This design was run with a modified .lib file in place of the original IHP SG13G2 PDK's. Gate delays, capacitances and power were changed (see the excerpt below), so these are not the results of the original IHP SG13G2. The PDK's .lef, .gds and wire RC files are unchanged.

## src/rtl/pwm_generator.sv

```systemverilog
// PWM core: shadow-loaded period/pulse/size, optional finite burst, registered outputs.
// Build option: define PWM_IMMEDIATE_STOP_EN to abort a run as soon as enable_i drops.
module pwm_generator #(
   parameter int unsigned DATA_WIDTH = 32,
   parameter int unsigned SIZE_WIDTH = 8
) (
   input  logic                  clk_i,
   input  logic                  rst_i,
   input  logic [DATA_WIDTH-1:0] period_i,
   input  logic [DATA_WIDTH-1:0] pulse_i,
   input  logic [SIZE_WIDTH-1:0] size_i,
   input  logic                  enable_i,
   output logic                  pwm_o,
   output logic                  period_end_o,
   output logic                  busy_o,
   output logic                  done_o
);

   typedef enum logic [1:0] {StIdle, StRun, StDone} state_e;

   state_e                state_q;
   logic [DATA_WIDTH-1:0] cnt_q;
   logic [DATA_WIDTH-1:0] period_q;
   logic [DATA_WIDTH-1:0] pulse_q;
   logic [SIZE_WIDTH-1:0] burst_q;
   logic [SIZE_WIDTH-1:0] size_q;
   logic                  pwm_q;
   logic                  period_end_q;
   logic                  busy_q;
   logic                  done_q;

   logic [DATA_WIDTH-1:0] cnt_inc;
   logic [SIZE_WIDTH-1:0] burst_inc;
   logic                  last_cycle;
   logic                  burst_last;
   logic                  start_ok;
   logic                  stop_now;

   assign cnt_inc    = cnt_q + DATA_WIDTH'(1);
   assign burst_inc  = burst_q + SIZE_WIDTH'(1);
   assign last_cycle = (cnt_q == period_q - DATA_WIDTH'(1));
   assign burst_last = (size_q != '0) && (burst_inc == size_q);
   // A (re)load is only legal with enable high and a non-zero period.
   assign start_ok   = enable_i && (period_i != '0);

`ifdef PWM_IMMEDIATE_STOP_EN
   assign stop_now = !enable_i;
`else
   assign stop_now = 1'b0;
`endif

   // Outputs are registered from the next-cycle counter value so they line up with cnt_q.
   always_ff @(posedge clk_i or posedge rst_i) begin
      if (rst_i) begin
         state_q      <= StIdle;
         cnt_q        <= '0;
         period_q     <= '0;
         pulse_q      <= '0;
         burst_q      <= '0;
         size_q       <= '0;
         pwm_q        <= 1'b0;
         period_end_q <= 1'b0;
         busy_q       <= 1'b0;
         done_q       <= 1'b0;
      end else begin
         case (state_q)
            StIdle: begin
               if (start_ok) begin
                  state_q      <= StRun;
                  period_q     <= period_i;
                  pulse_q      <= pulse_i;
                  size_q       <= size_i;
                  cnt_q        <= '0;
                  burst_q      <= '0;
                  pwm_q        <= (pulse_i != '0);
                  period_end_q <= (period_i == DATA_WIDTH'(1));
                  busy_q       <= 1'b1;
               end
            end
            StRun: begin
               if (stop_now) begin
                  state_q      <= StIdle;
                  pwm_q        <= 1'b0;
                  period_end_q <= 1'b0;
                  busy_q       <= 1'b0;
               end else if (!last_cycle) begin
                  cnt_q        <= cnt_inc;
                  pwm_q        <= (cnt_inc < pulse_q);
                  period_end_q <= (cnt_inc == period_q - DATA_WIDTH'(1));
               end else begin
                  burst_q <= burst_inc;
                  if (burst_last) begin
                     state_q      <= StDone;
                     pwm_q        <= 1'b0;
                     period_end_q <= 1'b0;
                     busy_q       <= 1'b0;
                     done_q       <= 1'b1;
                  end else if (start_ok) begin
                     period_q     <= period_i;
                     pulse_q      <= pulse_i;
                     size_q       <= size_i;
                     cnt_q        <= '0;
                     pwm_q        <= (pulse_i != '0);
                     period_end_q <= (period_i == DATA_WIDTH'(1));
                  end else begin
                     state_q      <= StIdle;
                     pwm_q        <= 1'b0;
                     period_end_q <= 1'b0;
                     busy_q       <= 1'b0;
                  end
               end
            end
            StDone: begin
               if (!enable_i) begin
                  state_q <= StIdle;
                  done_q  <= 1'b0;
               end
            end
            default: begin
               state_q      <= StIdle;
               pwm_q        <= 1'b0;
               period_end_q <= 1'b0;
               busy_q       <= 1'b0;
               done_q       <= 1'b0;
            end
         endcase
      end
   end

   assign pwm_o        = pwm_q;
   assign period_end_o = period_end_q;
   assign busy_o       = busy_q;
   assign done_o       = done_q;

endmodule
```

## config.mk

```make
export PLATFORM = ihp-sg13g2
export DESIGN_NAME = pwm_generator
export DESIGN_NICKNAME = d
export VERILOG_FILES = /design/src/rtl/pwm_generator.sv
export SDC_FILE = /design/constraint.sdc
export NUM_CORES = 1
export LEC_CHECK = 0
export BUFFER_PORTS_ARGS = -buffer_cell sg13g2_buf_2
export CAP_MARGIN = 5
export CORE_MARGIN = 35
export CORE_UTILIZATION = 62
export CTS_BUF_LIST = sg13g2_buf_8 sg13g2_buf_16
export DETAILED_ROUTE_END_ITERATION = 10
export GPL_TIMING_DRIVEN = 0
export LIB_FILES = /design/modified/sg13g2_stdcell_typ_1p20V_25C.lib
export PLACE_DENSITY = 0.83
export REMOVE_ABC_BUFFERS = 1
export SLEW_MARGIN = 20
export SYNTH_ARGS = -nofsm -noshare
export SYNTH_HDL_FRONTEND = slang
export SYNTH_SLANG_ARGS = --single-unit
```

## constraint.sdc

```tcl
create_clock -name clk_i -period 3.05 [get_ports clk_i]
set_input_delay 0.4575 -clock clk_i [delete_from_list [all_inputs] [get_ports clk_i]]
set_output_delay 0.4575 -clock clk_i [all_outputs]
set_load 0.1 [all_outputs]
```

## ihp-sg13g2_excerpts/config.mk

```make
# From ihp-sg13g2/config.mk (excerpt)
# The design's config.mk overrides what is set with ?=.
export DONT_USE_CELLS += \
sg13g2_lgcp_1 \
sg13g2_sighold \
sg13g2_slgcp_1 \
sg13g2_dfrbp_2
export IO_PLACER_V ?= Metal2
export IO_PLACER_H ?= Metal3
export MIN_ROUTING_LAYER    ?= Metal2
export MAX_ROUTING_LAYER    ?= Metal5
```

## ihp-sg13g2_excerpts/tech.lef

```lef
# From ihp-sg13g2/lef/sg13g2_tech.lef (excerpt)
LAYER Metal1
  TYPE ROUTING ;
  DIRECTION HORIZONTAL ;
  PITCH 0.42 ;
  WIDTH 0.16 ;
END Metal1
LAYER Metal2
  TYPE ROUTING ;
  DIRECTION VERTICAL ;
  PITCH 0.48 ;
  WIDTH 0.20 ;
END Metal2
LAYER Metal3
  TYPE ROUTING ;
  DIRECTION HORIZONTAL ;
  PITCH 0.42 ;
  WIDTH 0.20 ;
END Metal3
LAYER Metal4
  TYPE ROUTING ;
  DIRECTION VERTICAL ;
  PITCH 0.48 ;
  WIDTH 0.20 ;
END Metal4
LAYER Metal5
  TYPE ROUTING ;
  DIRECTION HORIZONTAL ;
  PITCH 0.42 ;
  WIDTH 0.20 ;
END Metal5
# From ihp-sg13g2/lef/sg13g2_stdcell.lef (excerpt)
SITE CoreSite
  CLASS CORE ;
  SIZE 0.48 BY 3.78 ;
END CoreSite
```

## ihp-sg13g2_excerpts/setRC.tcl

```tcl
# From ihp-sg13g2/setRC.tcl (excerpt)
# Resistance in kohm and capacitance in pF, per um of wire. Final timing uses extracted values instead.
set_layer_rc -layer Metal2 -resistance 2.53519E-03 -capacitance 1.69121E-04
set_layer_rc -layer Metal3 -resistance 1.54329E-03 -capacitance 1.82832E-04
set_layer_rc -layer Metal4 -resistance 6.31424E-04 -capacitance 1.66454E-04
set_layer_rc -layer Metal5 -resistance 6.84051E-04 -capacitance 8.57431E-05
set_wire_rc -signal -resistance 2.07259E-03 -capacitance 1.73072E-04
set_wire_rc -clock -resistance 2.48603E-03 -capacitance 1.44812E-04
```

## ihp-sg13g2_excerpts/modified/cells.lib

```liberty
/* modified .lib (not the original values) */
/* Excerpt of the modified library that the flow read. It holds, for a selection of cell families,
   the type with the most instances after synthesis of run 1. Some cells of the worst setup path
   after layout of run 1 are included. Some of that path's arcs have their delay table, with only
   the index points near the path's slews and loads. Of an arc's conditions, only those that set its
   delay on the path are kept. The other tables are samples, cut to their first index points.
   Everything else is left out. */
/* /design/modified/sg13g2_stdcell_typ_1p20V_25C.lib (modified) */
library (sg13g2_stdcell_typ_1p20V_25C) {
  delay_model : table_lookup;
  capacitive_load_unit (1,pf);
  leakage_power_unit : "1pW";
  time_unit : "1ns";
  voltage_unit : "1V";
  nom_voltage : 1.2;
  power_lut_template (POWER_7x7ds1) {
    variable_1 : input_transition_time;
    variable_2 : total_output_net_capacitance;
  }
  lu_table_template (TIMING_DELAY_7x7ds1) {
    variable_1 : input_net_transition;
    variable_2 : total_output_net_capacitance;
  }
  power_lut_template (passive_POWER_7x1ds1) {
    variable_1 : input_transition_time;
  }
  cell (sg13g2_a21oi_1) {
    area : 9.072;
    cell_leakage_power : 72.1205;
    pin (Y) {
      direction : "output";
      function : "!((A1*A2)+B1)";
      timing () {
        related_pin : "A1";
        timing_sense : negative_unate;
        timing_type : combinational;
        cell_rise (TIMING_DELAY_7x7ds1) {
          index_1 ("0.0186, 0.0966, 0.174");
          index_2 ("0.001, 0.0234, 0.039");
          values ( \
            "0.0370591, 0.141175, 0.212301", \
            "0.0573918, 0.166818, 0.238279", \
            "0.0685219, 0.188377, 0.260747" \
          );
        }
      }
    }
    pin (A1) {
      direction : "input";
      capacitance : 0.00304406;
      rise_capacitance : 0.00301578;
      fall_capacitance : 0.00307234;
    }
    pin (A2) {
      direction : "input";
      capacitance : 0.00307998;
      rise_capacitance : 0.00312678;
      fall_capacitance : 0.00303319;
    }
    pin (B1) {
      direction : "input";
      capacitance : 0.00290707;
      rise_capacitance : 0.00297829;
      fall_capacitance : 0.00283587;
    }
  }
  cell (sg13g2_and2_1) {
    area : 9.072;
    cell_leakage_power : 97.7031;
    pin (X) {
      direction : "output";
      function : "(A*B)";
    }
    pin (A) {
      direction : "input";
      capacitance : 0.0031782;
      rise_capacitance : 0.00318046;
      fall_capacitance : 0.00317593;
    }
    pin (B) {
      direction : "input";
      capacitance : 0.00317015;
      rise_capacitance : 0.00323687;
      fall_capacitance : 0.00310343;
    }
  }
  cell (sg13g2_and4_2) {
    area : 16.3296;
    pin (X) {
      direction : "output";
      function : "(A*B*C*D)";
      timing () {
        related_pin : "C";
        timing_sense : positive_unate;
        timing_type : combinational;
        cell_rise (TIMING_DELAY_7x7ds1) {
          index_1 ("0.0186, 0.0966, 0.174");
          index_2 ("0.001, 0.0468");
          values ( \
            "0.131282, 0.210248", \
            "0.154482, 0.234031", \
            "0.173225, 0.253694" \
          );
        }
      }
    }
    pin (A) {
      direction : "input";
      capacitance : 0.00296709;
      rise_capacitance : 0.00295619;
      fall_capacitance : 0.002978;
    }
    pin (B) {
      direction : "input";
      capacitance : 0.00311572;
      rise_capacitance : 0.00316465;
      fall_capacitance : 0.00306681;
    }
    pin (C) {
      direction : "input";
      capacitance : 0.00311299;
      rise_capacitance : 0.00317349;
      fall_capacitance : 0.00305249;
    }
    pin (D) {
      direction : "input";
      capacitance : 0.00312138;
      rise_capacitance : 0.00319364;
      fall_capacitance : 0.00304911;
    }
  }
  cell (sg13g2_buf_1) {
    area : 7.2576;
    pin (X) {
      direction : "output";
      function : "A";
      timing () {
        related_pin : "A";
        timing_sense : positive_unate;
        timing_type : combinational;
        cell_fall (TIMING_DELAY_7x7ds1) {
          index_1 ("0.0186, 0.0966");
          index_2 ("0.0234, 0.039, 0.0648");
          values ( \
            "0.102496, 0.135635, 0.19016", \
            "0.135029, 0.168231, 0.222799" \
          );
        }
      }
    }
    pin (A) {
      direction : "input";
      capacitance : 0.002535;
      rise_capacitance : 0.00256786;
      fall_capacitance : 0.00250214;
    }
  }
  cell (sg13g2_buf_2) {
    area : 9.072;
    cell_leakage_power : 112.558;
    pin (X) {
      direction : "output";
      function : "A";
    }
    pin (A) {
      direction : "input";
      capacitance : 0.00293357;
      rise_capacitance : 0.00298256;
      fall_capacitance : 0.00288458;
    }
  }
  cell (sg13g2_dfrbpq_1) {
    area : 48.9888;
    cell_leakage_power : 306.31;
    pin (Q) {
      direction : "output";
      function : "IQ";
      timing () {
        related_pin : "CLK";
        timing_sense : non_unate;
        timing_type : rising_edge;
        cell_fall (TIMING_DELAY_7x7ds1) {
          index_1 ("0.0186, 0.0966");
          index_2 ("0.001, 0.0234");
          values ( \
            "0.135771, 0.184024", \
            "0.168867, 0.217231" \
          );
        }
      }
    }
    pin (CLK) {
      direction : "input";
      capacitance : 0.0034898;
      rise_capacitance : 0.00374138;
      fall_capacitance : 0.00319628;
      internal_power () {
        rise_power (passive_POWER_7x1ds1) {
          index_1 ("0.0186, 0.0966");
          values ( \
            "0.0131457, 0.012686" \
          );
        }
      }
    }
    pin (D) {
      direction : "input";
      capacitance : 0.00178872;
      rise_capacitance : 0.00177601;
      fall_capacitance : 0.00180145;
    }
    pin (RESET_B) {
      direction : "input";
      capacitance : 0.00640919;
      rise_capacitance : 0.0064217;
      fall_capacitance : 0.00639876;
    }
    ff (IQ,IQN) {
      clear : "RESET_B'";
      clocked_on : "CLK";
      next_state : "D";
    }
  }
  cell (sg13g2_inv_1) {
    area : 5.4432;
    cell_leakage_power : 60.4831;
    pin (Y) {
      direction : "output";
      function : "!(A)";
      timing () {
        related_pin : "A";
        timing_sense : negative_unate;
        timing_type : combinational;
        cell_rise (TIMING_DELAY_7x7ds1) {
          index_1 ("0.0186, 0.0966");
          index_2 ("0.001, 0.0234, 0.039");
          values ( \
            "0.0121332, 0.0500892, 0.0756008", \
            "0.0235017, 0.0751536, 0.101682" \
          );
        }
      }
    }
    pin (A) {
      direction : "input";
      capacitance : 0.00275275;
      rise_capacitance : 0.00280243;
      fall_capacitance : 0.00270308;
    }
  }
  cell (sg13g2_mux2_1) {
    area : 18.144;
    cell_leakage_power : 283.29;
    pin (X) {
      direction : "output";
      function : "(!S*A0)+(S*A1)";
      internal_power () {
        related_pin : "S";
        rise_power (POWER_7x7ds1) {
          index_1 ("0.0186, 0.0966, 0.174");
          index_2 ("0.001, 0.0234, 0.039");
          values ( \
            "0.0104383, 0.010876, 0.0109076", \
            "0.0103332, 0.0107487, 0.0108159", \
            "0.0102974, 0.0106314, 0.0107023" \
          );
        }
      }
    }
    pin (A0) {
      direction : "input";
      capacitance : 0.00380935;
      rise_capacitance : 0.00386752;
      fall_capacitance : 0.00375117;
    }
    pin (A1) {
      direction : "input";
      capacitance : 0.00395192;
      rise_capacitance : 0.00400985;
      fall_capacitance : 0.00389398;
    }
    pin (S) {
      direction : "input";
      capacitance : 0.00691892;
      rise_capacitance : 0.00698233;
      fall_capacitance : 0.00685552;
    }
  }
  cell (sg13g2_mux2_2) {
    area : 19.9584;
    pin (X) {
      direction : "output";
      function : "(!S*A0)+(S*A1)";
      timing () {
        related_pin : "S";
        timing_sense : negative_unate;
        timing_type : combinational;
        when : "(A0 * !A1)";
        cell_fall (TIMING_DELAY_7x7ds1) {
          index_1 ("0.0186, 0.0966");
          index_2 ("0.001, 0.0468");
          values ( \
            "0.163159, 0.243325", \
            "0.197183, 0.277606" \
          );
        }
      }
    }
    pin (A0) {
      direction : "input";
      capacitance : 0.00379775;
      rise_capacitance : 0.00385182;
      fall_capacitance : 0.00374366;
    }
    pin (A1) {
      direction : "input";
      capacitance : 0.00393912;
      rise_capacitance : 0.00399339;
      fall_capacitance : 0.00388485;
    }
    pin (S) {
      direction : "input";
      capacitance : 0.00690779;
      rise_capacitance : 0.00697138;
      fall_capacitance : 0.00684418;
    }
  }
  cell (sg13g2_nand2_1) {
    area : 7.2576;
    cell_leakage_power : 93.4324;
    pin (Y) {
      direction : "output";
      function : "!(A*B)";
    }
    pin (A) {
      direction : "input";
      capacitance : 0.00265506;
      rise_capacitance : 0.00269343;
      fall_capacitance : 0.00261668;
    }
    pin (B) {
      direction : "input";
      capacitance : 0.00273987;
      rise_capacitance : 0.00284835;
      fall_capacitance : 0.00263138;
    }
  }
  cell (sg13g2_nand3b_1) {
    area : 12.7008;
    pin (Y) {
      direction : "output";
      function : "!(!A_N*B*C)";
      timing () {
        related_pin : "C";
        timing_sense : negative_unate;
        timing_type : combinational;
        cell_fall (TIMING_DELAY_7x7ds1) {
          index_1 ("0.0186, 0.0966, 0.174");
          index_2 ("0.001, 0.0234");
          values ( \
            "0.0505971, 0.164901", \
            "0.0715862, 0.190639", \
            "0.0856212, 0.212544" \
          );
        }
      }
    }
    pin (A_N) {
      direction : "input";
      capacitance : 0.00204476;
      rise_capacitance : 0.00207232;
      fall_capacitance : 0.00201718;
    }
    pin (B) {
      direction : "input";
      capacitance : 0.00273524;
      rise_capacitance : 0.00283249;
      fall_capacitance : 0.00263799;
    }
    pin (C) {
      direction : "input";
      capacitance : 0.00275065;
      rise_capacitance : 0.00286226;
      fall_capacitance : 0.00263905;
    }
  }
  cell (sg13g2_nor2_1) {
    area : 7.2576;
    cell_leakage_power : 51.4126;
    pin (Y) {
      direction : "output";
      function : "!(A+B)";
    }
    pin (A) {
      direction : "input";
      capacitance : 0.00316231;
      rise_capacitance : 0.00313267;
      fall_capacitance : 0.00319195;
    }
    pin (B) {
      direction : "input";
      capacitance : 0.00303582;
      rise_capacitance : 0.00311248;
      fall_capacitance : 0.00295915;
    }
  }
  cell (sg13g2_nor4_1) {
    area : 10.8864;
    pin (Y) {
      direction : "output";
      function : "!(A+B+C+D)";
      timing () {
        related_pin : "B";
        timing_sense : negative_unate;
        timing_type : combinational;
        cell_rise (TIMING_DELAY_7x7ds1) {
          index_1 ("0.0186, 0.0966");
          index_2 ("0.001, 0.0234, 0.039");
          values ( \
            "0.0921076, 0.313587, 0.465678", \
            "0.112909, 0.335409, 0.487997" \
          );
        }
      }
    }
    pin (A) {
      direction : "input";
      capacitance : 0.00310622;
      rise_capacitance : 0.0030705;
      fall_capacitance : 0.00314193;
    }
    pin (B) {
      direction : "input";
      capacitance : 0.00312312;
      rise_capacitance : 0.00311362;
      fall_capacitance : 0.0031326;
    }
    pin (C) {
      direction : "input";
      capacitance : 0.00309122;
      rise_capacitance : 0.00310562;
      fall_capacitance : 0.00307682;
    }
    pin (D) {
      direction : "input";
      capacitance : 0.00294589;
      rise_capacitance : 0.00304144;
      fall_capacitance : 0.00285036;
    }
  }
  cell (sg13g2_o21ai_1) {
    area : 9.072;
    cell_leakage_power : 94.98;
    pin (Y) {
      direction : "output";
      function : "!((A1+A2)*B1)";
      timing () {
        related_pin : "A1";
        timing_sense : negative_unate;
        timing_type : combinational;
        cell_rise (TIMING_DELAY_7x7ds1) {
          index_1 ("0.0186, 0.0966");
          index_2 ("0.001, 0.0234, 0.039");
          values ( \
            "0.0675099, 0.225863, 0.334294", \
            "0.0963018, 0.258592, 0.367309" \
          );
        }
      }
      internal_power () {
        related_pin : "B1";
        rise_power (POWER_7x7ds1) {
          index_1 ("0.0186, 0.0966");
          index_2 ("0.001, 0.0234, 0.039");
          values ( \
            "0.00200232, 0.00260952, 0.00260051", \
            "0.00182099, 0.00233046, 0.00237654" \
          );
        }
      }
    }
    pin (A1) {
      direction : "input";
      capacitance : 0.00461902;
      rise_capacitance : 0.00474593;
      fall_capacitance : 0.00449212;
    }
    pin (A2) {
      direction : "input";
      capacitance : 0.00457662;
      rise_capacitance : 0.00483273;
      fall_capacitance : 0.00432051;
    }
    pin (B1) {
      direction : "input";
      capacitance : 0.00439719;
      rise_capacitance : 0.00452048;
      fall_capacitance : 0.00427391;
    }
  }
  cell (sg13g2_or2_1) {
    area : 9.072;
    cell_leakage_power : 104.554;
    pin (X) {
      direction : "output";
      function : "(A+B)";
    }
    pin (A) {
      direction : "input";
      capacitance : 0.00269094;
      rise_capacitance : 0.00268064;
      fall_capacitance : 0.00270123;
    }
    pin (B) {
      direction : "input";
      capacitance : 0.00250386;
      rise_capacitance : 0.00256037;
      fall_capacitance : 0.00244734;
    }
  }
  cell (sg13g2_or2_2) {
    area : 10.8864;
    pin (X) {
      direction : "output";
      function : "(A+B)";
      timing () {
        related_pin : "A";
        timing_sense : positive_unate;
        timing_type : combinational;
        cell_rise (TIMING_DELAY_7x7ds1) {
          index_1 ("0.0966, 0.174, 0.3294");
          index_2 ("0.001, 0.0468, 0.078");
          values ( \
            "0.100553, 0.167865, 0.208447", \
            "0.126947, 0.196251, 0.236767", \
            "0.165471, 0.238584, 0.278934" \
          );
        }
      }
    }
    pin (A) {
      direction : "input";
      capacitance : 0.00267714;
      rise_capacitance : 0.00266436;
      fall_capacitance : 0.00268992;
    }
    pin (B) {
      direction : "input";
      capacitance : 0.00248916;
      rise_capacitance : 0.00254627;
      fall_capacitance : 0.00243203;
    }
  }
  cell (sg13g2_xnor2_1) {
    area : 14.5152;
    cell_leakage_power : 134.389;
    pin (Y) {
      direction : "output";
      function : "!(A^B)";
      timing () {
        related_pin : "B";
        timing_sense : non_unate;
        timing_type : combinational;
        cell_fall (TIMING_DELAY_7x7ds1) {
          index_1 ("0.0966, 0.174");
          index_2 ("0.001, 0.0234, 0.039");
          values ( \
            "0.041869, 0.107612, 0.14784", \
            "0.0516602, 0.126903, 0.168999" \
          );
        }
      }
    }
    pin (A) {
      direction : "input";
      capacitance : 0.00539692;
      rise_capacitance : 0.00542878;
      fall_capacitance : 0.00536506;
    }
    pin (B) {
      direction : "input";
      capacitance : 0.00488478;
      rise_capacitance : 0.00490523;
      fall_capacitance : 0.00486433;
    }
  }
}
```

(results with the modified .lib)
# Word-level counts from Yosys, hierarchy flattened

Cells that the tools add are included.

Register bits: 118
Input port bits: 75
Output and inout port bits: 4
Word-level logic and storage cells: 87

$add $sub $neg: 3
$lt $le $gt $ge: 1
Equality and inequality tests: 13
Mux-type cells: 44
Bitwise gates (word level): 2
Reduce and logical (&&, ||, !) cells: 14

Operators by type and width:

| operator                                             | count |
|---|---|
| two-way mux 32 bit                                   | 9 |
| case mux 32 bit (2 select lines)                     | 3 |
| equality test 32 bit                                 | 2 |
| nonzero test 32 bit                                  | 2 |
| two-way mux 8 bit                                    | 5 |
| adder 32 x 1 -> 32 bit, second input constant        | 1 |
| equality test 32 x 1 -> 1 bit, second input constant | 1 |
| < comparator 32 bit                                  | 1 |
| case mux 8 bit (2 select lines)                      | 2 |
| subtractor 32 x 1 -> 32 bit, second input constant   | 1 |
| two-way mux 1 bit                                    | 15 |
| case mux 1 bit (3 select lines)                      | 4 |
| AND reduction 4 bit                                  | 3 |
| two-way mux 2 bit                                    | 5 |
| != test 2 bit, second input constant                 | 5 |
| adder 8 x 1 -> 8 bit, second input constant          | 1 |
| equality test 8 bit                                  | 1 |
| nonzero test 8 bit                                   | 1 |
| != test 3 bit, second input constant                 | 2 |
| case mux 2 bit (3 select lines)                      | 1 |
| AND reduction 3 bit                                  | 2 |
| AND reduction 2 bit                                  | 2 |
| equality test 2 x 1 -> 1 bit, second input constant  | 1 |
| equality test 2 bit, second input constant           | 1 |
| other kinds (4)                                      | 6 |

# Logic depth before layout (Yosys ltp)

Gate-level depths: netlist of run 1.

Depth in word-level cells: 6
Mapped depth: 19
Depth with buffers taken out: 13

# Worst setup path after synthesis of run 1

OpenSTA, ideal clock, no wires.

Kind: register to register
From: reg period_q[1]
To: reg size_q[4]
Data arrival time: 2.016 ns
Data required time: 2.941 ns
Path slack: 0.926 ns
Cell stages (with the launch flop): 17
Path buffers: 4
Clock period less this slack: 2.124 ns
Path through: dfrbpq_1 -> buf_16 -> nor3_2 -> nand4_1 -> buf_2 -> nor3_2 -> mux2_1 -> a22oi_1 -> nand4_1 -> nor4_1 -> nand3b_1 -> nor2_2 -> or2_2 -> nor2b_2 -> buf_16 -> buf_16 -> mux2_2

Cells in the longest elaborated chain, start to end: 4

Ends and longest elaborated chain:

| item                          | line | RTL |
|---|---|---|
| start, declared               | 23   | `logic [DATA_WIDTH-1:0] period_q;` |
| start signal, assigned        | 70   | `period_q <= period_i;` |
| start signal, assigned        | 99   | `period_q <= period_i;` |
| subtractor 32 x 1 -> 32 bit   | 41   | `assign last_cycle = (cnt_q == period_q - DATA_WIDTH'(1));` |
| equality test 32 bit          | 41   |  |
| != test 2 bit (no line)       | n/a  |  |
| AND reduction 3 bit (no line) | n/a  |  |
| end signal, assigned          | 72   | `size_q <= size_i;` |
| end signal, assigned          | 101  | `size_q <= size_i;` |
| end, declared                 | 26   | `logic [SIZE_WIDTH-1:0] size_q;` |

Every way passes these cells.
A chain may end at the register's enable or synchronous reset.

# Worst setup path after layout of run 1

From: reg period_q[3]
To: reg size_q[5]

The elaborated chain is that of the path after synthesis.

# The excerpt's cells in the synthesized netlist of run 1

Instances and area:

| cell                          | count | area of all instances (sq um) |
|---|---|---|
| o21ai_1                       | 141   | 1279.2 |
| dfrbpq_1                      | 118   | 5780.7 |
| nor2_1                        | 76    | 551.6 |
| nand2_1                       | 72    | 522.5 |
| mux2_1                        | 61    | 1106.8 |
| xnor2_1                       | 56    | 812.9 |
| a21oi_1                       | 43    | 390.1 |
| inv_1                         | 43    | 234.1 |
| nor4_1                        | 40    | 435.5 |
| buf_2                         | 33    | 299.4 |
| buf_1                         | 32    | 232.2 |
| and2_1                        | 20    | 181.4 |
| or2_1                         | 14    | 127.0 |
| nand3b_1                      | 13    | 165.1 |
| mux2_2                        | 9     | 179.6 |
| or2_2                         | 2     | 21.8 |
| and4_2                        | 1     | 16.3 |
| types not in the excerpt (24) | 321   | 4217.8 |
| all cells                     | 1095  | 16553.9 |

# Slew, load and delay along the final worst setup path of run 1

With extracted wires. A load is pins plus wire; the timer also models wire resistance, so a delay can differ from the table's value at that load.

Kind: register to register
Launch clock arrival: 0.3618 ns

Arc by arc:

| cell     | timing arc | edge in and out | input wire delay (ns) | input transition (ns) | fanout | output load (pF) | arc delay (ns) | arrival at the output (ns) |
|---|---|---|---|---|---|---|---|---|
| dfrbpq_1 | CLK to Q   | rise to fall    | 0.0000                | 0.0226                | 2      | 0.0112           | 0.1595         | 0.5213 |
| buf_1    | A to X     | fall to fall    | 0.0001                | 0.0378                | 8      | 0.0401           | 0.1458         | 0.6672 |
| nor3_2   | C to Y     | fall to rise    | 0.0001                | 0.1224                | 3      | 0.0184           | 0.1306         | 0.7978 |
| and4_2   | C to X     | rise to rise    | 0.0003                | 0.1290                | 2      | 0.0125           | 0.1824         | 0.9806 |
| buf_1    | A to X     | rise to rise    | 0.0002                | 0.0490                | 4      | 0.0250           | 0.1261         | 1.1068 |
| nand4_1  | B to Y     | rise to fall    | 0.0006                | 0.1027                | 4      | 0.0168           | 0.1922         | 1.2996 |
| nor4_1   | D to Y     | fall to rise    | 0.0002                | 0.2122                | 1      | 0.0062           | 0.1560         | 1.4558 |
| xnor2_1  | B to Y     | rise to fall    | 0.0001                | 0.1507                | 3      | 0.0132           | 0.0882         | 1.5440 |
| nand2b_1 | A_N to Y   | fall to fall    | 0.0001                | 0.0612                | 1      | 0.0044           | 0.0797         | 1.6238 |
| nor4_1   | B to Y     | fall to rise    | 0.0000                | 0.0341                | 1      | 0.0051           | 0.1370         | 1.7609 |
| nand3b_1 | C to Y     | rise to fall    | 0.0000                | 0.1211                | 2      | 0.0172           | 0.1635         | 1.9244 |
| nor2_2   | B to Y     | fall to rise    | 0.0003                | 0.1399                | 5      | 0.0214           | 0.1169         | 2.0417 |
| or2_2    | A to X     | rise to rise    | 0.0002                | 0.1017                | 5      | 0.0214           | 0.1323         | 2.1742 |
| nor2b_2  | B_N to Y   | rise to rise    | 0.0002                | 0.0528                | 1      | 0.0032           | 0.0845         | 2.2589 |
| buf_1    | A to X     | rise to rise    | 0.0000                | 0.0274                | 4      | 0.0232           | 0.1124         | 2.3713 |
| buf_2    | A to X     | rise to rise    | 0.0001                | 0.0958                | 5      | 0.0406           | 0.1467         | 2.5180 |
| buf_4    | A to X     | rise to rise    | 0.0002                | 0.0877                | 6      | 0.0519           | 0.1417         | 2.6599 |
| buf_2    | A to X     | rise to rise    | 0.0005                | 0.0643                | 5      | 0.0388           | 0.1295         | 2.7899 |
| buf_4    | A to X     | rise to rise    | 0.0002                | 0.0838                | 8      | 0.0660           | 0.1511         | 2.9412 |
| mux2_2   | S to X     | rise to fall    | 0.0003                | 0.0771                | 1      | 0.0037           | 0.1934         | 3.1349 |

Data arrival time: 3.1349 ns
Data required time: 3.3073 ns
Path slack: 0.1724 ns

(results with the modified .lib)
==> impl_summary.txt, run 1 <==
----------------------------------------------------
[Status]
  Run status ... complete, but fails checks
  Failing checks ... fanout limit

[GRT]
  Pin count of the biggest net entering global routing ... 17
  Vias in the first global route ... 7892
  GR Overflow Total ... 0
  First-pass GRT wire length ... 53800 µm
  Overall global routing resource usage ... 0.0836
  Antenna violations before repair ... 0

[Power]
  Power density normalized to cell area ... 360 mW/mm²
  Worst supply voltage drop on vdd ... 0.00761 V
  Leakage power ... 383 nW

[Cells and area]
  Share of cells above drive strength 1 ... 0.147
  Synth-to-layout area growth ... 8.98%
  Final core utilization ... 0.696
  Antenna diode count ... 0
  Post-layout net count ... 1300

[Critical path]
  Critical path's most frequent cell ... sg13g2_buf_1
  Required time of the worst setup path ... 3310 ps
  Startpoint of the worst-slack reg-to-reg timing path ... period_q[3]
  Endpoint type of the worst setup path ... flip-flop
  Highest cell delay on the worst timing path ... 190 ps
  Critical path start-end classification ... reg2reg
  Startpoint Class ... flip-flop
  Launching element of the worst setup path ... period_q[3]
  Crit-path slowest cell ... sg13g2_nand4_1
  Ordered list of cells on the worst path ... buf_1, nor3_2, and4_2, buf_1, nand4_1, nor4_1, xnor2_1, nand2b_1, nor4_1, nand3b_1, nor2_2, or2_2, nor2b_2, buf_1, buf_2, buf_4, buf_2, buf_4, mux2_2
  Arrival @ worst endpoint ... 3130 ps
  Largest driver fanout on the critical path ... 8

[Clocking]
  Max Buffers Root-to-Sink ... 3
  Clock tree from TritonCTS ... built
  Clock input transition at the sequential cells of the worst setup and hold paths ... 20 ps
  H-Tree Level Count ... 5
  Sink count of the clock tree ... 118
  Number of buffers inserted during clock tree synthesis ... 49
  CTS Hold Bufs ... 0
  Cell at the root of the clock tree ... sg13g2_buf_8
  Skew-Pair Late Insertion Delay ... 370 ps

[Placed design]
  Port Buf Inserts ... 78
  Estimated wirelength of the detail-placed design ... 27000 µm
  Final weighted congestion in routability-driven placement ... 0.523

[Floorplan]
  Core area ... 0.0259 mm²
  X dimension of the die ... 233 µm
  Die Area ... 0.0545 mm²
  Die height ... 233 µm
  Number of tapcells ... 0
  Cell row count ... 42
  Ports placed on the boundary ... 79
  Starting utilization of the core area ... 0.639

[STA]
  Number of max-fanout violations in the final report ... 1
  Final setup fails ... 0
  Final cycle utilization of the critical path ... 0.943
  Clock skew ... 13.4 ps
  Summed negative setup slack over all endpoints ... 0 ps
  Final critical-path required period ... 2880 ps
  Fmax ... 348 MHz
  Number of hold violations in the final report ... 0
  Relative slew margins ... 0.776
  Worst hold slack ... 244 ps
  Number of max-slew violations in the final report ... 0
  Least-Margin Pin Slew ... 562 ps

[Worst hold path]
  Hold crit path type ... in2reg
  Hold path start ... pulse_i[3]

[Drt]
  Routed length on Metal4 ... 2260 µm
  Metal2 routed wirelength after detailed routing ... 17600 µm
  Metal3 Routed Length ... 15400 µm
  DR iter-0 viols ... 548
  DRC violation count after routing ... 0
  Wire length reported by the detailed router ... 35300 µm
  Post-route antenna net violation count ... 0
  Number of vias per cell after detailed routing ... 6.78
  Detail-routed net length per standard cell ... 28.6 µm
  Iteration count of the initial detailed-routing pass ... 4
  Total via count in the routed design ... 8360

[Yosys]
  Instance count of the mapped netlist ... 1095
  Count of distinct cell types in the synthesized netlist ... 41
  #FFs+latches synth ... 118
  Mean post-synth cell area ... 15.1 µm²
  Most frequently used flop master after synthesis ... sg13g2_dfrbpq_1
  Yosys synthesis warning count ... 1
  Cell area after synthesis ... 0.0166 mm²
  Sequential area share after synthesis ... 0.349

[Job]
  Max-cap violations ... 0

----------------------------------------------------
==> sequential cells by signal, indices dropped and copies added (netlist names) <==
name	flops
cnt_q	32
period_q	32
state_q	2
burst_q	8
size_q	8
pwm_o	1
done_o	1
busy_o	1
period_end_o	1
pulse_q	32
==> layout make-up <==
cell class,instances,area (µm²)
repair buffers,177,1460
flip-flops and latches,118,5780
multi-input cells,834,8990
inverters,45,249
fillers,1216,7870
clock inverters,10,54.4
clock buffers,49,1500
==> final timing paths <==
| kind | slack [ps] | depth (start not counted) | endpoint |
|---|---|---|---|
| worst max-delay path | 170 | 19 | size_q[5] |
| worst min-delay path | 240 | 3 | pulse_q[3] |
| worst max register to register | 170 | 19 | size_q[5] |
| worst min register to register | 260 | 2 | burst_q[0] |
| max in group asynchronous | 1810 | 6 | cnt_q[24] |
| min in group asynchronous | 440 | 3 | period_q[13] |
==> logic make-up (layout without fill, tap and decap cells) <==
family / count (synthesis) / after routing / synth area share
buffers and inverters: 143 / 281 / 0.108
muxes: 70 / 70 / 0.0777
DFF: 118 / 118 / 0.349
and+or+nand+nor: 454 / 454 / 0.259
xor gates and xnor gates: 88 / 88 / 0.0772
AOI/OAI and AO/OA: 222 / 222 / 0.129
==> metrics by stage <==
| step | area (µm²) | setup WS (ps) | power (mW) | std cells |
|---|---|---|---|---|
| after floorplan | 15000 | -823 | 3.69 | 997 |
| after global placement | 15700 | -1710 | 3.90 | 1075 |
| after detailed placement | 16300 | -588 | 3.95 | 1158 |
| after CTS | 17900 | 19.9 | 6.49 | 1220 |
| after global routing | 18000 | -4.36 | 6.71 | 1233 |
| final | 18000 | 172 | 6.50 | 1233 |
==> placed cells by master, fill, tap and decap left out, types with 5 or more instances in the layout <==
| cell type | instances |
|---|---|
| sg13g2_dfrbpq_1 | 118 |
| sg13g2_a22oi_1 | 18 |
| sg13g2_xor2_1 | 32 |
| sg13g2_nand2b_1 | 38 |
| sg13g2_buf_8 | 33 |
| sg13g2_a221oi_1 | 9 |
| sg13g2_a21oi_1 | 43 |
| sg13g2_nor2_1 | 76 |
| sg13g2_buf_2 | 83 |
| sg13g2_a21o_1 | 11 |
| sg13g2_or2_1 | 14 |
| sg13g2_nand2_1 | 72 |
| sg13g2_nor3_2 | 5 |
| sg13g2_xnor2_1 | 56 |
| sg13g2_mux2_1 | 61 |
| sg13g2_mux2_2 | 9 |
| sg13g2_nand3b_1 | 13 |
| sg13g2_or3_1 | 5 |
| sg13g2_nor3_1 | 31 |
| sg13g2_and4_1 | 8 |
| sg13g2_nand2_2 | 16 |
| sg13g2_inv_1 | 53 |
| sg13g2_nor2b_1 | 24 |
| sg13g2_and3_1 | 12 |
| sg13g2_o21ai_1 | 141 |
| sg13g2_buf_1 | 90 |
| sg13g2_nand4_1 | 29 |
| sg13g2_buf_16 | 16 |
| sg13g2_and2_1 | 20 |
| sg13g2_nand3_1 | 34 |
| sg13g2_nor4_1 | 40 |
==> synth_stat cells (4+ instances only) <==
library cell	number	area, µm²
sg13g2_dfrbpq_1	118	5780
sg13g2_nand3b_1	13	165
sg13g2_nand2_1	72	523
sg13g2_and3_1	12	152
sg13g2_or3_1	5	63.5
sg13g2_nor3_2	5	81.6
sg13g2_mux2_2	9	180
sg13g2_inv_1	43	234
sg13g2_and2_1	20	181
sg13g2_and4_1	8	116
sg13g2_nor4_1	40	435
sg13g2_buf_1	32	232
sg13g2_nor2b_1	24	218
sg13g2_nor2_1	76	552
sg13g2_nand2_2	16	174
sg13g2_mux2_1	61	1110
sg13g2_buf_2	33	299
sg13g2_a21oi_1	43	390
sg13g2_a22oi_1	18	195
sg13g2_xor2_1	32	464
sg13g2_a21o_1	11	140
sg13g2_buf_4	11	160
sg13g2_nor3_1	31	281
sg13g2_buf_8	7	165
sg13g2_nand2b_1	38	345
sg13g2_or4_1	4	58.1
sg13g2_nand4_1	29	316
sg13g2_a221oi_1	9	131
sg13g2_xnor2_1	56	813
sg13g2_o21ai_1	141	1280
sg13g2_buf_16	15	680
sg13g2_nand3_1	34	308
sg13g2_or2_1	14	127
==> what timing repair did <==
action	in CTS	in global routing
endpoints found under the hold margin	0	0
setup buffers	4	13
pin swaps	3	4
endpoints found under the setup margin	79	65
resized for setup	6	2
==> per-layer routing <==
metal,part of all wire,up-vias,track usage
Metal1,-,4164,-
Metal2,0.50,3827,0.206
Metal3,0.44,367,0.132
Metal4,0.064,2,0.00422
Metal5,0.00014,-,0
==> worst max-delay path, delay by kind of cell (launching register included) <==
| family | cells | cell delay [ps] |
|---|---|---|
| XOR/XNOR | 1 | 90 |
| flip-flops | 1 | 160 |
| multiplexers | 1 | 190 |
| buffers and inverters | 7 | 960 |
| AND/OR/NAND/NOR | 10 | 1370 |
==> power breakdown <==
group,internal [mW],switching [mW]
combinational,0.542,0.512
clock,1.82,0.713
sequential,2.76,0.156
total,5.12,1.38
(Power assumes the default switching activity.)
==> run 2, diff against run 1 <==
--- a/config.mk
+++ b/config.mk
@@ -5,10 +5,11 @@
 export SDC_FILE = /design/constraint.sdc
 export NUM_CORES = 1
 export LEC_CHECK = 0
+export ABC_AREA = 1
 export BUFFER_PORTS_ARGS = -buffer_cell sg13g2_buf_2
 export CAP_MARGIN = 5
 export CORE_MARGIN = 35
-export CORE_UTILIZATION = 62
+export CORE_UTILIZATION = 61
 export CTS_BUF_LIST = sg13g2_buf_8 sg13g2_buf_16
 export DETAILED_ROUTE_END_ITERATION = 10
 export GPL_TIMING_DRIVEN = 0
(results with the modified .lib)
==> run 2 against run 1 <==
  * Critical endpoint is now done_o
  * Largest cell class unchanged
  * Critical path type unchanged
  * Non-clock buffer count grew 58
  * Global-route usage grew 1.3 points
  * First-iteration DRC count grew 49%
  * Setup slack lost 600 ps
  * The flow finishes with violations (fanout limit, setup timing)
  * Highest routed layer unchanged
  * Register-to-register slack lost 600 ps
  * Worst hold slack lost 11 ps
  * Combinational power grew 31%
  * Synthesized cell count grew 9.1%
  * Maximum frequency shrank 17%
  * Synthesized area shrank 7.6%
  * Core utilization grew 10 points
  * Routed wire length grew 24%
==> impl_summary.txt, run 2 <==
----------------------------------------------------
[Status]
  Run status ... complete, but fails checks
  Failing checks ... fanout limit, setup timing

[Floorplan]
  Number of tapcells ... 0 (unchanged)
  Ports placed on the boundary ... 79 (unchanged)
  Starting utilization of the core area ... 0.625 (-0.0140)
  Core area ... 0.0245 mm² (-5.5%)
  Die height ... 228 µm (-2.2%)
  Die Area ... 0.0521 mm² (-4.3%)
  Cell row count ... 41 (-2.4%)
  X dimension of the die ... 228 µm (-2.2%)

[Clocking]
  Max Buffers Root-to-Sink ... 3 (unchanged)
  Cell at the root of the clock tree ... sg13g2_buf_8
  Clock tree from TritonCTS ... built
  Sink count of the clock tree ... 118 (unchanged)
  H-Tree Level Count ... 5 (unchanged)
  Number of buffers inserted during clock tree synthesis ... 49 (unchanged)
  Skew-Pair Late Insertion Delay ... 370 ps (about the same)
  CTS Hold Bufs ... 0 (unchanged)
  Clock input transition at the sequential cells of the worst setup and hold paths ... 20 ps (about the same)

[Yosys]
  Proportion of netlist area held by the largest area contributor ... 0.378 (+0.0288)
  Mean post-synth cell area ... 12.8 µm² (-15%)
  Sequential area share after synthesis ... 0.378 (+0.0288)
  Count of distinct cell types in the synthesized netlist ... 26 (-37%)
  Cell area after synthesis ... 0.0153 mm² (-7.6%)
  Cell taking the most area after synthesis ... sg13g2_dfrbpq_1
  Yosys synthesis warning count ... 1 (unchanged)
  Top post-synthesis cells by area ... sg13g2_dfrbpq_1 (38%), sg13g2_nand2_1 (22%), sg13g2_xnor2_1 (11%)
  Most common library cells after synthesis ... sg13g2_nand2_1 (471), sg13g2_inv_1 (131), sg13g2_dfrbpq_1 (118), sg13g2_xnor2_1 (116), sg13g2_nor2_1 (75)
  Instance count of the mapped netlist ... 1195 (+9.1%)
  Most used standard cell by instance count after synthesis ... sg13g2_nand2_1
  #FFs+latches synth ... 118 (unchanged)
  Most frequently used flop master after synthesis ... sg13g2_dfrbpq_1

[Power]
  Power spent charging and discharging nets ... 1.55 mW (+13%)
  Switching part of the total ... 0.223 (+0.0111)
  Power density normalized to cell area ... 356 mW/mm² (-1.3%)
  Internal power ... 5.40 mW (+5.5%)
  Portion of total power attributed to the clock network ... 0.367 (-0.023)
  Part of the total power dissipated in combinational logic ... 0.198 (+0.036)
  Portion of total power attributed to sequential cells ... 0.435 (-0.013)
  Leakage power ... 337 nW (-12%)
  Worst supply voltage drop on vdd ... 0.00723 V (-5.0%)

[STA]
  Number of max-fanout violations in the final report ... 1 (unchanged)
  Final setup fails ... 118 (+118)
  Clock skew ... 7.25 ps (-6.19 ps)
  Fmax ... 288 MHz (-17%)
  Relative slew margins ... 0.837 (+0.0614)
  Number of max-slew violations in the final report ... 0 (unchanged)
  Worst setup margin ... -428 ps (-600 ps)
  Final critical-path required period ... 3480 ps (+600 ps)
  Number of hold violations in the final report ... 0 (unchanged)
  Summed negative setup slack over all endpoints ... -37340 ps (-37340 ps)
  RSZ-0062 raised after global routing ... true
  Least-Margin Pin Slew ... 407 ps (-154 ps)
  Final cycle utilization of the critical path ... 1.14 (+0.197)

[Critical path]
  Critical path start-end classification ... reg2reg
  Critical path's most frequent cell ... sg13g2_nand4_1
  Arrival @ worst endpoint ... 3730 ps (+600 ps)
  Required time of the worst setup path ... 3310 ps (about the same)
  Crit-path slowest cell ... sg13g2_dfrbpq_2
  Highest cell delay on the worst timing path ... 170 ps (-20 ps)
  Endpoint type of the worst setup path ... flip-flop
  Startpoint Class ... flip-flop
  Largest driver fanout on the critical path ... 5 (-3)

[GRT]
  Antenna violations before repair ... 0 (unchanged)
  Vias in the first global route ... 8409 (+6.6%)
  First-pass GRT wire length ... 58000 µm (+7.6%)
  GR Overflow Total ... 0 (unchanged)
  Overall global routing resource usage ... 0.0968 (+0.0133)
  Pin count of the biggest net entering global routing ... 17 (unchanged)

[Drt]
  Iteration count of the initial detailed-routing pass ... 5 (+1)
  Number of vias per cell after detailed routing ... 6.56 (-3.3%)
  Post-route antenna net violation count ... 0 (unchanged)
  Detail-routed net length per standard cell ... 30.2 µm (+5.3%)
  DR iter-0 viols ... 814 (+49%)
  Total via count in the routed design ... 9487 (+13%)
  DRC violation count after routing ... 0 (unchanged)
  Wire length reported by the detailed router ... 43600 µm (+24%)

[Cells and area]
  Sequential cell area in the final layout ... 0.00578 mm² (about the same)
  Antenna diode count ... 0 (unchanged)
  Multi-input gate area in the final layout ... 0.00843 mm² (-6.2%)
  Filler cells ... 858 (-29%)
  Post-Layout Inst Area ... 0.0196 mm² (+8.4%)
  Most used cells in the layout excluding fill and tap cells ... sg13g2_nand2_1 (397), sg13g2_inv_1 (141), sg13g2_xnor2_1 (116), sg13g2_dfrbpq_1 (116), sg13g2_buf_1 (99)
  Synth-to-layout area growth ... 27.9%
  Post-layout net count ... 1514 (+16%)
  Share of cells above drive strength 1 ... 0.196 (+0.0488)
  Most common cell after layout, fill and taps aside ... sg13g2_nand2_1
  Biggest regs ... cnt_q x32, period_q x32, pulse_q x32
  Final core utilization ... 0.799 (+0.103)

[Placed design]
  Estimated wirelength of the detail-placed design ... 26100 µm (-3.3%)
  Port Buf Inserts ... 78 (unchanged)
  Post-detailed-placement cell area ... 0.0159 mm² (-2.4%)
  DP Worst Slack ... -1570 ps (-983 ps)
  Final weighted congestion in routability-driven placement ... 0.526 (+0.67%)

[Worst hold path]
  Hold crit path type ... in2reg

[Job]
  Max-cap violations ... 0 (unchanged)

----------------------------------------------------
[run 2: changes by cell type in the layout (fill, tap and decap cells not counted), sizes merged, moves of 16 or more]
cell / change
a21oi: -31
and2: -20
buf: +58
inv: +88
mux2: -70
nand2: +388
nand2b: -30
nand3: +35
nor4: -24
o21ai: -138
or2: -16
xnor2: +60
[run 2: critical path, delay by kind of cell, from the launching register on]
family	cells	cell delay, ps
AND/OR/NAND/NOR	18	1760
XOR/XNOR	2	240
buffers and inverters	13	1190
flip-flops	1	170
[run 2: area by class of cell]
class,count,area share
Multi-Input combinational cell,902,0.431
Sequential cell,118,0.296
Timing Repair Buffer,235,0.155
Clock buffer,49,0.0769
Inverter,133,0.0388
Clock inverter,10,0.00278
[run 2: through the flow]
| stage | instances | power [mW] | hold WS [ps] |
|---|---|---|---|
| 2_1_floorplan | 1153 | 3.99 | 232 |
| 3_3_place_gp | 1231 | 4.18 | 240 |
| 3_5_place_dp | 1312 | 4.22 | 241 |
| 4_1_cts | 1424 | 6.79 | 212 |
| 5_1_grt | 1447 | 7.14 | 204 |
| 6_report | 1447 | 6.96 | 233 |
[run 2: cell families (layout without fill, tap and decap cells)]
family | Yosys count | after routing | share of synthesized area
AND/OR/NAND/NOR | 726 | 726 | 0.374
flip-flops | 118 | 118 | 0.378
XOR/XNOR | 140 | 140 | 0.133
AO/OA/AOI/OAI | 36 | 36 | 0.0243
buffers and inverters | 175 | 427 | 0.0909
[run 2: per-layer routing]
metal   track usage  wire (µm)  vias up  part of all wire
Metal1            -          -     4317                 -
Metal2        0.246      20300     4349              0.46
Metal3        0.141      17000      793              0.39
Metal4       0.0137       6250       28              0.14
Metal5            0        138        -            0.0032
[run 2: worst paths after layout]
kind / slack [ps] / from / cells past startpoint / end
worst max-delay path: -430 / period_q[0] / 33 / done_o
worst min-delay path: 230 / size_i[6] / 3 / size_q[6]
worst max register to register: -430 / period_q[0] / 33 / done_o
worst min register to register: 250 / pulse_q[23] / 2 / pulse_q[23]
max in group asynchronous: 1790 / rst_i / 6 / period_q[7]
min in group asynchronous: 580 / rst_i / 4 / pwm_o
[run 2: what timing repair did]
item	CTS	global route
endpoints found under the hold margin	0	0
pin swaps	22	14
endpoints found under the setup margin	117	118
setup buffers	56	29
resized for setup	147	86
[run 2: power by group through the flow]
stage	registers (mW)	clock network, mW	logic (mW)
2_1_floorplan	3.01	0	0.980
3_3_place_gp	3.03	0	1.15
3_5_place_dp	3.02	0	1.20
4_1_cts	3.01	2.52	1.26
5_1_grt	3.04	2.63	1.47
6_report	3.03	2.55	1.38
==> run 3, diff against run 2 <==
--- a/config.mk
+++ b/config.mk
@@ -8,13 +8,15 @@
 export ABC_AREA = 1
 export BUFFER_PORTS_ARGS = -buffer_cell sg13g2_buf_2
 export CAP_MARGIN = 5
+export CELL_PAD_IN_SITES_DETAIL_PLACEMENT = 0
+export CELL_PAD_IN_SITES_GLOBAL_PLACEMENT = 1
 export CORE_MARGIN = 35
-export CORE_UTILIZATION = 61
+export CORE_UTILIZATION = 47
 export CTS_BUF_LIST = sg13g2_buf_8 sg13g2_buf_16
 export DETAILED_ROUTE_END_ITERATION = 10
 export GPL_TIMING_DRIVEN = 0
 export LIB_FILES = /design/modified/sg13g2_stdcell_typ_1p20V_25C.lib
-export PLACE_DENSITY = 0.83
+export PLACE_DENSITY_LB_ADDON = 0.1
 export REMOVE_ABC_BUFFERS = 1
 export SLEW_MARGIN = 20
 export SYNTH_ARGS = -nofsm -noshare
(results with the modified .lib)
==> run 3 against run 2 <==
  * The flow still finishes with violations (fanout limit, setup timing)
  * Non-clock buffer count increased by 7
  * Die area up 20%
  * Clock skew is 2.4 ps lower
  * First-iteration DRC count down 47%
  * Final cell count increased by 0.48%
  * Maximum frequency is 3.6% higher
  * Critical path type unchanged
==> impl_summary.txt, run 3 (synthesized netlist as in run 2, its figures left out) <==
----------------------------------------------------
[Critical path]
  Critical path's most frequent cell ... sg13g2_nand4_1
  Total number of cells along the worst setup path ... 37 (+12%)
  Largest driver fanout on the critical path ... 4 (-1)
  Family with the most delay on the worst path ... simple AND/OR/NAND/NOR gates
  Worst setup path endpoint ... pulse_q[31]
  Register-to-Register Path Depth ... 37 (+12%)
  Highest cell delay on the worst timing path ... 160 ps (about the same)
  Startpoint Class ... flip-flop
  Critical path start-end classification ... reg2reg
  Startpoint of the worst-slack reg-to-reg timing path ... period_q[0]
  Buf+Inv Stages, Crit Path ... 16 (+3)
  Reg-to-Reg End ... pulse_q[31]
  Arrival @ worst endpoint ... 3610 ps (-120 ps)
  Required time of the worst setup path ... 3310 ps (about the same)
  Endpoint type of the worst setup path ... flip-flop
  R2r setup slk ... -310 ps (+120 ps)
  Crit-path slowest cell ... sg13g2_dfrbpq_2
  Launching element of the worst setup path ... period_q[0]

[GRT]
  GR Overflow Total ... 0 (unchanged)
  Vias in the first global route ... 8339 (-0.83%)
  First-pass GRT wire length ... 56000 µm (-3.4%)
  Overall global routing resource usage ... 0.0781 (-0.0188)
  Pin count of the biggest net entering global routing ... 17 (unchanged)
  Antenna violations before repair ... 0 (unchanged)

[Drt]
  Number of vias per cell after detailed routing ... 5.61 (-14%)
  DR iter-0 viols ... 434 (-47%)
  Post-route antenna net violation count ... 0 (unchanged)
  Wire length reported by the detailed router ... 37600 µm (-14%)
  Total via count in the routed design ... 8160 (-14%)
  Iteration count of the initial detailed-routing pass ... 4 (-1)
  Detail-routed net length per standard cell ... 25.8 µm (-14%)
  DRC violation count after routing ... 0 (unchanged)

[STA]
  Number of max-slew violations in the final report ... 0 (unchanged)
  Relative slew margins ... 0.845 (+0.00740)
  Final critical-path required period ... 3360 ps (-122 ps)
  Least-Margin Pin Slew ... 389 ps (-18.6 ps)
  Fmax ... 298 MHz (+3.6%)
  RSZ-0062 raised after global routing ... true
  Number of hold violations in the final report ... 0 (unchanged)
  Clock skew ... 4.84 ps (-2.40 ps)
  Final cycle utilization of the critical path ... 1.10 (-0.0401)
  Number of max-fanout violations in the final report ... 1 (unchanged)
  Worst setup margin ... -305 ps (+122 ps)
  Final setup fails ... 116 (-1.7%)

[Cells and area]
  Post-layout net count ... 1521 (+0.46%)
  Synth-to-layout area growth ... 29.4%
  Share of cells above drive strength 1 ... 0.199 (+0.00387)
  Most used cells in the layout excluding fill and tap cells ... sg13g2_nand2_1 (389), sg13g2_inv_1 (141), sg13g2_xnor2_1 (116), sg13g2_dfrbpq_1 (116), sg13g2_buf_1 (108)
  Most common cell after layout, fill and taps aside ... sg13g2_nand2_1
  Final core utilization ... 0.633 (-0.166)
  Antenna diode count ... 0 (unchanged)
  Biggest regs ... cnt_q x32, period_q x32, pulse_q x32
  Filler cells ... 1674 (+95%)

[Floorplan]
  Ports placed on the boundary ... 79 (unchanged)
  Core area ... 0.0313 mm² (+28%)
  Number of tapcells ... 0 (unchanged)
  Die Area ... 0.0627 mm² (+20%)
  Starting utilization of the core area ... 0.489 (-0.136)
  Die height ... 250 µm (+9.7%)
  X dimension of the die ... 250 µm (+9.7%)
  Cell row count ... 46 (+12%)

[Clocking]
  Clock tree from TritonCTS ... built
  Sink count of the clock tree ... 118 (unchanged)
  Number of buffers inserted during clock tree synthesis ... 49 (unchanged)
  Max Buffers Root-to-Sink ... 3 (unchanged)
  Skew-Pair Late Insertion Delay ... 370 ps (about the same)
  CTS Hold Bufs ... 0 (unchanged)
  Clock input transition at the sequential cells of the worst setup and hold paths ... 20 ps (about the same)
  H-Tree Level Count ... 5 (unchanged)
  Cell at the root of the clock tree ... sg13g2_buf_8

[Worst hold path]
  Hold path start ... size_i[4]
  Hold crit path type ... in2reg
  Worst Hold Depth ... 3 (unchanged)

[Placed design]
  DP Worst Slack ... -2200 ps (-627 ps)
  Estimated wirelength of the detail-placed design ... 27900 µm (+6.9%)
  Port Buf Inserts ... 78 (unchanged)
  Final weighted congestion in routability-driven placement ... 0.510 (-3.0%)

[Status]
  Failing checks ... fanout limit, setup timing
  Run status ... complete, but fails checks

[Power]
  Leakage power ... 538 nW (+59%)
  Part of the total power dissipated in combinational logic ... 0.190 (-0.008)
  Worst supply voltage drop on vdd ... 0.0119 V (+65%)
  Power density normalized to cell area ... 346 mW/mm² (-2.8%)
  Power spent charging and discharging nets ... 1.44 mW (-7.1%)
  Portion of total power attributed to sequential cells ... 0.439 (+0.004)
  Internal power ... 5.40 mW (about the same)
  Portion of total power attributed to the clock network ... 0.370 (+0.003)
  Switching part of the total ... 0.211 (-0.0126)

[Job]
  Max-cap violations ... 0 (unchanged)

----------------------------------------------------
==> run 3: cell count changes in the layout (fill, tap and decap cells not counted), sizes merged <==
cell	delta
buf	+7
==> run 3: final cells by class <==
class,count,area [µm²],area share
clock buffer,49,1500,0.0760
timing repair buffer,242,3220,0.163
inverter,133,766,0.0387
multi-input combinational,902,8470,0.428
sequential,118,5780,0.292
clock inverter,10,54.4,0.00275
==> run 3: worst register-to-register path, delay by kind of cell, from the launching register on <==
kind / cells / stage delay, ps
AND/OR/NAND/NOR: 19 / 1610
buffers and inverters: 16 / 1270
XOR/XNOR: 2 / 190
flip-flops: 1 / 160
==> run 3: routing by layer <==
layer / share of wire / up-vias / routed length [µm] / GRT usage
Metal1: - / 4331 / - / -
Metal4: 0.033 / 4 / 1240 / 0.00165
Metal2: 0.53 / 3663 / 20000 / 0.189
Metal3: 0.43 / 162 / 16300 / 0.128
Metal5: 0.0013 / - / 50 / 0
==> run 3: through the flow <==
stage	hold slack, ps	power, mW	TNS, ps	cell area, µm²	std cells
floorplan	232	3.99	-90720	14600	1153
global placement	240	4.21	-377740	15400	1231
detailed placement	239	4.23	-194570	16000	1315
CTS	208	6.82	-14220	19100	1430
global route	199	7.10	-54620	19800	1454
finish	233	6.85	-24610	19800	1454
==> run 3: power groups by stage <==
stage | sequential [mW] | combinational (mW) | clock [mW]
2_1_floorplan | 3.01 | 0.980 | 0
3_3_place_gp | 3.04 | 1.17 | 0
3_5_place_dp | 3.02 | 1.21 | 0
4_1_cts | 3.01 | 1.26 | 2.55
5_1_grt | 3.03 | 1.43 | 2.64
6_report | 3.01 | 1.30 | 2.54
==> run 3: how the worst min path moves through the flow <==
stage	to	slack, ps
floorplan	pulse_q[0]	230
global placement	cnt_q[29]	240
detailed placement	done_o	240
CTS	size_q[0]	210
global route	size_q[2]	200
finish	size_q[4]	230
==> run 3: repair_timing <==
| item | CTS | global route |
|---|---|---|
| resized for setup | 175 | 69 |
| setup buffers | 65 | 29 |
| pin swaps | 20 | 21 |
| setup endpoints to repair | 117 | 118 |
| gates cloned | 0 | 0 |
